### src/rtl/motion_arbiter.sv
// motion_arbiter: per-frame arbitration of accel/mouse/button motion into one valid/ready step stream
module motion_arbiter #(
  parameter int SCREEN_WIDTH  = 800,
  parameter int SCREEN_HEIGHT = 600,
  parameter int HOLD_FRAMES   = 60,
  parameter int DEADZONE      = 4,
  parameter int BTN_STEP      = 4
) (
  input  logic                             clk,
  input  logic                             rst,
  input  logic [$clog2(SCREEN_WIDTH)-1:0]  i_screen_x,
  input  logic [$clog2(SCREEN_HEIGHT)-1:0] i_screen_y,
  input  logic [7:0]                       i_accel_dx,
  input  logic [7:0]                       i_accel_dy,
  input  logic [8:0]                       i_mouse_dx,
  input  logic [8:0]                       i_mouse_dy,
  input  logic                             i_mouse_valid,
  input  logic                             i_btn_left,
  input  logic                             i_btn_right,
  input  logic                             i_btn_up,
  input  logic                             i_btn_down,
  input  logic [1:0]                       i_mode,
  input  logic                             i_step_ready,
  output logic                             o_frame_tick,
  output logic                             o_step_valid,
  output logic [8:0]                       o_step_dx,
  output logic [8:0]                       o_step_dy,
  output logic [1:0]                       o_owner,
  output logic                             o_overrun
);
  typedef enum logic [1:0] {IDLE, COMPUTE, VALID} state_t;
  state_t state_q, state_d;
  logic prev_zero_q, tick_q, ovr_q;
  logic [8:0] acc_x_q, acc_y_q, acc_x_d, acc_y_d, sum_x, sum_y, snap_x_q, snap_y_q;
  logic [7:0] adx_q, ady_q, mag_x, mag_y, idle_q, idle_d, idle_inc;
  logic [3:0] btn_q;
  logic [1:0] mode_q, owner_q, owner_d;
  logic [8:0] dx_q, dy_q, dx_d, dy_d, btn_dx, btn_dy;
  logic at_zero, frame_start, take, act_a, act_m, act_b, owner_act, preempt, hold_done;

  function automatic logic [8:0] sat_add(input logic [8:0] a, input logic [8:0] b);
    logic signed [9:0] s;
    s = $signed({a[8], a}) + $signed({b[8], b});
    return (s > 10'sd255) ? 9'd255 : (s < -10'sd255) ? 9'h101 : s[8:0];
  endfunction

  assign at_zero     = (i_screen_x == '0) && (i_screen_y == '0);
  assign frame_start = at_zero && !prev_zero_q;
  assign take        = frame_start && (state_q == IDLE);
  assign sum_x       = sat_add(acc_x_q, i_mouse_valid ? i_mouse_dx : 9'd0);
  assign sum_y       = sat_add(acc_y_q, i_mouse_valid ? i_mouse_dy : 9'd0);

  // btn_q = {left, right, up, down}
  assign mag_x     = adx_q[7] ? -adx_q : adx_q;
  assign mag_y     = ady_q[7] ? -ady_q : ady_q;
  assign act_a     = (mag_x > 8'(DEADZONE)) || (mag_y > 8'(DEADZONE));
  assign act_m     = (snap_x_q != '0) || (snap_y_q != '0);
  assign act_b     = |btn_q;
  assign owner_act = (owner_q == 2'd1) ? act_a : (owner_q == 2'd2) ? act_m : (owner_q == 2'd3) ? act_b : 1'b0;
  assign preempt   = act_b && (owner_q != 2'd3);
  assign idle_inc  = (idle_q == 8'hff) ? idle_q : idle_q + 8'd1;
  assign hold_done = idle_inc == 8'(HOLD_FRAMES);
  assign btn_dx    = (btn_q[3] == btn_q[2]) ? 9'd0 : btn_q[2] ? 9'(BTN_STEP) : -9'(BTN_STEP);
  assign btn_dy    = (btn_q[1] == btn_q[0]) ? 9'd0 : btn_q[0] ? 9'(BTN_STEP) : -9'(BTN_STEP);

  always_comb begin
    state_d = state_q;
    owner_d = owner_q;
    idle_d  = idle_q;
    dx_d    = dx_q;
    dy_d    = dy_q;
    acc_x_d = take ? 9'd0 : sum_x;
    acc_y_d = take ? 9'd0 : sum_y;
    case (state_q)
      IDLE:    state_d = take ? COMPUTE : IDLE;
      COMPUTE: begin
        state_d = VALID;
        owner_d = (mode_q != 2'd0) ? mode_q : owner_act ? owner_q : preempt ? 2'd3 :
                  hold_done ? (act_m ? 2'd2 : act_a ? 2'd1 : 2'd0) : owner_q;
        idle_d  = ((mode_q != 2'd0) || owner_act || preempt || hold_done) ? 8'd0 : idle_inc;
        dx_d    = (owner_d == 2'd1) ? {adx_q[7], adx_q} : (owner_d == 2'd2) ? snap_x_q : (owner_d == 2'd3) ? btn_dx : 9'd0;
        dy_d    = (owner_d == 2'd1) ? {ady_q[7], ady_q} : (owner_d == 2'd2) ? snap_y_q : (owner_d == 2'd3) ? btn_dy : 9'd0;
      end
      VALID:   state_d = i_step_ready ? IDLE : VALID;
      default: state_d = IDLE;
    endcase
  end

  always_ff @(posedge clk) begin
    if (rst) begin
      state_q     <= IDLE;
      prev_zero_q <= 1'b0;
      tick_q      <= 1'b0;
      ovr_q       <= 1'b0;
      acc_x_q     <= '0;
      acc_y_q     <= '0;
      snap_x_q    <= '0;
      snap_y_q    <= '0;
      adx_q       <= '0;
      ady_q       <= '0;
      btn_q       <= '0;
      mode_q      <= '0;
      owner_q     <= '0;
      idle_q      <= '0;
      dx_q        <= '0;
      dy_q        <= '0;
    end else begin
      state_q     <= state_d;
      prev_zero_q <= at_zero;
      tick_q      <= frame_start;
      ovr_q       <= frame_start && (state_q != IDLE);
      acc_x_q     <= acc_x_d;
      acc_y_q     <= acc_y_d;
      owner_q     <= owner_d;
      idle_q      <= idle_d;
      dx_q        <= dx_d;
      dy_q        <= dy_d;
      if (take) begin
        snap_x_q <= sum_x;
        snap_y_q <= sum_y;
        adx_q    <= i_accel_dx;
        ady_q    <= i_accel_dy;
        btn_q    <= {i_btn_left, i_btn_right, i_btn_up, i_btn_down};
        mode_q   <= i_mode;
      end
    end
  end

  assign o_frame_tick = tick_q;
  assign o_step_valid = state_q == VALID;
  assign o_step_dx    = dx_q;
  assign o_step_dy    = dy_q;
  assign o_owner      = owner_q;
  assign o_overrun    = ovr_q;
endmodule
### config.mk
export PLATFORM = ihp-sg13g2
export DESIGN_NAME = motion_arbiter
export DESIGN_NICKNAME = d
export VERILOG_FILES = /design/src/rtl/motion_arbiter.sv
export SDC_FILE = /design/constraint.sdc
export NUM_CORES = 1
export LEC_CHECK = 0
export BUFFER_PORTS_ARGS = -buffer_cell sg13g2_buf_2
export CAP_MARGIN = 30
export CORE_MARGIN = 22
export CORE_UTILIZATION = 55
export DETAILED_ROUTE_END_ITERATION = 8
export PLACE_DENSITY = 0.81
export SYNTH_ARGS = -nofsm -noshare
export SYNTH_HDL_FRONTEND = slang
export SYNTH_SLANG_ARGS = --single-unit
### constraint.sdc
create_clock -name clk -period 1.9 [get_ports clk]
set_input_delay 0.095 -clock clk [delete_from_list [all_inputs] [get_ports clk]]
set_output_delay 0.095 -clock clk [all_outputs]
set_load 0.005 [all_outputs]
==> out/metrics.yaml, run 1 <==
run_status:
  status: "finished, violations left"
  failed_checks: "fanout limit"
placement:
  dp_slack_ns: -0.0166
  gp_congestion: 0.546
  port_buffers: 86
  dpl_cell_area_um2: 11900
  detailed_place_hpwl_mm: 18.1
floorplanning:
  ios: 87
  core_um2: 18900
  dieArea_um2: 33400
  die_w_um: 183
  initial_utilization: 0.562
  die_h_um: 183
  taps: 0
  num_rows: 36
setup_path:
  required_ns: 2.07
  critPathMaxFanout: 8
  crit_path_start_kind: "flip-flop"
  crit_type: "reg -> reg"
  worstPathArrival_ns: 1.98
  cp-end-kind: "flip-flop"
timing:
  hold_viol_final: 0
  drv_fanout: 1
  min_period_over_period: 0.953
  max_freq_mhz: 552
  setup_slack_ns: 0.0896
  max_slew_margin: 0.865
  skew_ns: 0.00986
  tightest_slew_ns: 0.339
  drv_slew: 0
  period_minus_slack_ns: 1.81
  finalSetupViolations: 0
global_route:
  grt_max_degree: 17
  grt.total_usage: 0.0932
  antenna_found_initial: 0
  grt_first_pass_wirelength_mm: 36.5
  grt_overflow: 0
  grt_pass1_vias: 5669
finish:
  design_area_um2: 13300
  final_net_count: 1029
  n_antenna_cell: 0
  areaGrowthSynthToFinish_pct: 25.4
  nFillCells: 886
  drive_above_1_share: 0.140
yosys:
  yosysWarnings: 1
  syn-mean-instance-area_um2: 14.5
  synthDistinctLibCells: 35
  synth_top_area_cell: "dfrbpq_1"
  ys_ff_latch: 91
  yosysTopAreaCellShare: 0.420
  netlist_area_um2: 10600
  synthCells: 731
  yosys-top-cells-area: "dfrbpq_1, o21ai_1, a22oi_1"
  yosysSeqAreaShare: 0.420
pwr:
  ir_worst_vdd_uv: 4670
  powerDensity_nw_per_um2: 415
  p_leak_nw: 434
clock_network:
  cts.htree.levels: 4
  cts.sinks: 91
  root_buffer: "buf_8"
  clk_pin_slew_ns: 0.03
  cts_buffers: 17
  cts_tree: "built"
  insertion_delay_ns: 0.30
  cts_buffer_depth: 2
drt:
  avgRoutedWirePerCell_um: 24.3
  dr.pass1.iters: 5
  drt_iter0_markers: 420
  avgViaCountPerCell: 6.22
  vias: 6018
  drcViolationCount: 0
  drtAntennaViolNets: 0
  routed_wl_mm: 23.5
min_path:
  hold_class: "in -> reg"
job:
  max_cap_viol_count: 0
[path summary, 6_finish.rpt]
| kind | startpoint | to | slack (ns) | cells past startpoint |
|---|---|---|---|---|
| setup / recovery | ady_q[4] | o_step_dx[8] | 0.09 | 11 |
| setup reg to reg | ady_q[4] | o_step_dx[8] | 0.09 | 11 |
| hold / removal | i_screen_y[1] | prev_zero_q | 0.02 | 3 |
| hold reg to reg | snap_x_q[8] | snap_x_q[8] | 0.32 | 2 |
[through the flow]
step	std cells	hold slack, ns	TNS, ns	util	power (mW)
after global routing	968	0.0226	-0.0858	0.705	5.70
after global placement	905	0.273	0	0.633	3.55
final	968	0.0165	0	0.705	5.52
after floorplan	821	0.206	0	-	3.43
after detailed placement	905	0.275	-0.0288	0.633	3.59
after CTS	950	0.00116	0	0.694	5.47
[cell usage after synthesis]
cell type  number
buf_8           3
or4_1           6
nand3_1        32
and2_1         21
dfrbpq_1       91
a22oi_1        55
nor3_1         16
nor4_1         17
nor2_1         40
buf_2          21
mux2_2          1
nor4_2          2
xor2_1          9
a21o_1         18
and3_1          8
nor3_2          1
or3_1           2
inv_1          50
nand2b_1       11
a221oi_1       19
nand4_1        13
nand2_1        65
nor2b_1        10
or2_1          11
tiehi           1
o21ai_1        70
and3_2          1
a21oi_1        55
nand3b_1        8
a21o_2          1
buf_1          40
xnor2_1        13
a21oi_2         3
and4_1          5
mux2_1         12
[power by group]
part / total, mW / switching (mW) / internal, mW
combinational: 0.868 / 0.492 / 0.376
clock: 1.85 / 0.585 / 1.27
sequential: 2.80 / 0.0799 / 2.72
total: 5.52 / 1.16 / 4.36
[kinds of logic (layout without fill, tap and decap cells)]
group	count (synthesis)	in the layout	synth area share
and+or+nand+nor	269	269	0.233
xor gates and xnor gates	22	22	0.0301
muxes	13	13	0.0224
AOI/OAI and AO/OA	221	221	0.216
DFF	91	91	0.420
buffers and inverters	114	261	0.0777
other	1	91	0.000684
[layer usage]
metal / up-vias / track usage / wire length (um)
Metal4: 4 / 0.00379 / 1060
Metal5: - / 0 / 36
Metal1: 3051 / - / -
Metal2: 2766 / 0.250 / 12600
Metal3: 197 / 0.133 / 9750
[sequential cells by signal (all words and copies together), names as in the netlist]
register,flops
o_overrun,1
acc_x_q,9
adx_q,8
snap_x_q,9
idle_q,8
o_frame_tick,1
o_step_dy,9
o_owner,2
ady_q,8
state_q,2
mode_q,2
snap_y_q,9
o_step_dx,9
acc_y_q,9
btn_q,4
prev_zero_q,1
[final cells by class]
class	instances	area, um^2	area share
repair buffers	189	1770	0.133
inverters	50	272	0.0205
tie cells	91	660	0.0497
flip-flops and latches	91	4470	0.336
multi-input cells	525	5350	0.402
clock buffers	17	749	0.0563
clock inverters	5	27.2	0.00205
[cells in the final DEF (no fill, tap or decap), drive strengths merged]
master | synthesis | final
a22oi | 55 | 55
dlygate4sd3 | 0 | 23
tiehi | 1 | 91
nand3 | 32 | 32
xnor2 | 13 | 13
a21oi | 58 | 58
buf | 64 | 183
mux2 | 13 | 13
and3 | 9 | 9
xor2 | 9 | 9
a21o | 19 | 19
nor4 | 19 | 19
and2 | 21 | 21
nor2 | 40 | 40
nand4 | 13 | 13
or4 | 6 | 6
nand2 | 65 | 65
a221oi | 19 | 19
dfrbpq | 91 | 91
o21ai | 70 | 70
nor2b | 10 | 10
and4 | 5 | 5
nand2b | 11 | 11
nand3b | 8 | 8
or2 | 11 | 11
nor3 | 17 | 17
or3 | 2 | 2
inv | 50 | 55
[critical path: stages, from the launching register on]
cell,delay [ns]
dfrbpq_1,0.21
and4_1,0.18
nand3_1,0.15
a22oi_1,0.16
buf_1,0.10
mux2_1,0.09
a21oi_1,0.06
a21o_1,0.16
nor2b_1,0.11
buf_2,0.14
a221oi_1,0.20
a21oi_1,0.10
[timing repair]
| item | 4_1_cts | 5_1_grt |
|---|---|---|
| pin swaps | 1 | 23 |
| hold endpoints to repair | 22 | 1 |
| setup buffers | 1 | 17 |
| endpoints found under the setup margin | 6 | 51 |
| hold buffers | 22 | 1 |
| resized for setup | 0 | 16 |
| gates cloned | 0 | 0 |
Note: power is estimated with default switching activity, not from simulation.
==> run 2, diff against run 1 <==
CTS_BUF_LIST = sg13g2_buf_16   (was default)
==> out/metrics.yaml, run 2 (synthesis gave the netlist of run 1 again) <==
clock_network:
  cts_buffer_depth: 2  # unchanged
  cts_tree: "built"  # unchanged
  insertion_delay_ns: 0.22  # was 0.30 ns
  clk_pin_slew_ns: 0.02  # was 0.03 ns
  cts.sinks: 91  # unchanged
  cts.htree.levels: 4  # unchanged
  root_buffer: "buf_16"  # was buf_8
  cts_buffers: 17  # unchanged
drt:
  drtAntennaViolNets: 0  # unchanged
  dr.pass1.iters: 5  # unchanged
  avgRoutedWirePerCell_um: 24.2  # was 24.3 um
  avgViaCountPerCell: 6.28  # was 6.22
  vias: 5938  # was 6,018
  drcViolationCount: 0  # unchanged
  routed_wl_mm: 22.8  # was 23.5 mm
  drt_iter0_markers: 388  # was 420
pwr:
  p_leak_nw: 446  # was 434 nW
  powerDensity_nw_per_um2: 426  # was 415 nW/um^2
  total_power_mw: 5.51  # was 5.52 mW
  ir_worst_vdd_uv: 5310  # was 4670 uV
timing:
  drv_slew: 0  # unchanged
  hold_viol_final: 0  # unchanged
  min_period_over_period: 0.956  # was 0.953
  tightest_slew_ns: 0.340  # was 0.339 ns
  finalSetupViolations: 0  # unchanged
  finalSetupTns_ns: 0  # unchanged
  period_minus_slack_ns: 1.82  # was 1.81 ns
  max_freq_mhz: 551  # was 552 MHz
  drv_fanout: 1  # unchanged
  max_slew_margin: 0.864  # was 0.865
  skew_ns: 0.0124  # was 0.00986 ns
floorplanning:
  die_w_um: 183  # unchanged
  die_h_um: 183  # unchanged
  initial_utilization: 0.562  # unchanged
  dieArea_um2: 33400  # unchanged
  ios: 87  # unchanged
  core_um2: 18900  # unchanged
  num_rows: 36  # unchanged
  taps: 0  # unchanged
setup_path:
  path_delay_family: "compound AO/OA/AOI/OAI gates"  # unchanged
  crit_path_frequent_cell: "a21oi_1"  # unchanged
  worstPathArrival_ns: 1.90  # was 1.98 ns
  crit_type: "reg -> reg"  # unchanged
  crit_path_start_kind: "flip-flop"  # unchanged
  crit_slowest_cell: "o21ai_1"  # was dfrbpq_1
  path_cells: "and4_1 > nand3_1 > a22oi_1 > nand2b_1 > a21oi_1 > o21ai_1 > nor2b_1 > buf_2 > a221oi_1 > a21oi_1"  # was and4_1 > nand3_1 > a22oi_1 > buf_1 > mux2_1 > a21oi_1 > a21o_1 > nor2b_1 > buf_2 > a221oi_1 > a21oi_1
  crit_buf_inv: 1  # was 2
  required_ns: 1.98  # was 2.07 ns
  critPathMaxFanout: 8  # unchanged
  cp-end-kind: "flip-flop"  # unchanged
  cpPeakStageDelay_ns: 0.25  # was 0.21 ns
global_route:
  grt_max_degree: 17  # unchanged
  antenna_found_initial: 0  # unchanged
  grt_pass1_vias: 5532  # was 5,669
  grt_first_pass_wirelength_mm: 35.4  # was 36.5 mm
  grt.total_usage: 0.0901  # was 0.0932
  grt_overflow: 0  # unchanged
placement:
  detailed_place_hpwl_mm: 18.1  # unchanged
  dpl_cell_area_um2: 11900  # unchanged
  gp_congestion: 0.546  # unchanged
  port_buffers: 86  # unchanged
finish:
  drive_above_1_share: 0.144  # was 0.140
  final_cell_mix: "buf_2, tiehi, dfrbpq_1"  # unchanged
  n_antenna_cell: 0  # unchanged
  utilization: 0.686  # was 0.705
  final_net_count: 1006  # was 1,029
  nFillCells: 928  # was 886
  design_area_um2: 12900  # was 13,300 um^2
  final_common_cell: "buf_2"  # unchanged
  areaGrowthSynthToFinish_pct: 22.0  # was 25.4%
run_status:
  status: "finished, violations left"  # unchanged
  failed_checks: "fanout limit"  # unchanged
min_path:
  hold_class: "in -> reg"  # unchanged
job:
  max_cap_viol_count: 0  # unchanged
-- run 2: cell types whose count changed in the layout (fill, tap and decap cells not counted), sizes merged --
cell         delta
dlygate4sd3    -23
-- run 2: power by group --
part	internal (mW)	switching, mW
Clock	1.30	0.581
Combinational	0.350	0.486
Sequential	2.72	0.0799
Total	4.37	1.15
-- run 2: timing repair --
| action | in CTS | in global routing |
|---|---|---|
| setup endpoints to repair | 6 | 51 |
| hold buffers | 0 | 0 |
| pin swaps | 1 | 23 |
| setup buffers | 1 | 17 |
| resized for setup | 0 | 16 |
-- run 2: worst register-to-register path, stage delays in order (launching register included) --
cell and delay, ns:
dfrbpq_1 0.21, and4_1 0.17, nand3_1 0.13, a22oi_1 0.16, nand2b_1 0.12, a21oi_1 0.07
o21ai_1 0.25, nor2b_1 0.12, buf_2 0.14, a221oi_1 0.21, a21oi_1 0.11
-- run 2: cell type report --
class                      count  area (um^2)  share of cell area
clock buffer                  17          771              0.0596
clock inverter                 5         27.2             0.00210
inverter                      50          272              0.0210
multi-input combinational    525         5350               0.413
sequential                    91         4470               0.345
tie                           91          660              0.0510
timing repair buffer         166         1400               0.108
-- run 2: path summary, 6_finish.rpt --
path,start,endpoint,slack [ns],depth (start not counted)
worst max register to register,ady_q[4],o_step_dx[8],0.08,10
worst max-delay path,ady_q[4],o_step_dx[8],0.08,10
worst min-delay path,i_accel_dy[2],ady_q[2],0.06,3
worst min register to register,snap_x_q[8],o_step_dx[8],0.32,2
-- run 2: through the flow --
step	instances	setup slack, ns	hold WS, ns
2_1_floorplan	821	0.212	0.206
3_3_place_gp	905	0.0925	0.273
3_5_place_dp	905	-0.0166	0.275
4_1_cts	928	0.00260	0.0385
5_1_grt	945	-0.0212	0.0404
6_report	945	0.0837	0.0575
-- run 2: per-layer routing --
layer / vias up / GRT usage / share of wire / wire length, um
Metal3: 194 / 0.130 / 0.42 / 9660
Metal4: 0 / 0.00203 / 0.043 / 978
Metal2: 2741 / 0.241 / 0.53 / 12200
Metal5: - / 0 / 0 / 0
Metal1: 3003 / - / - / -
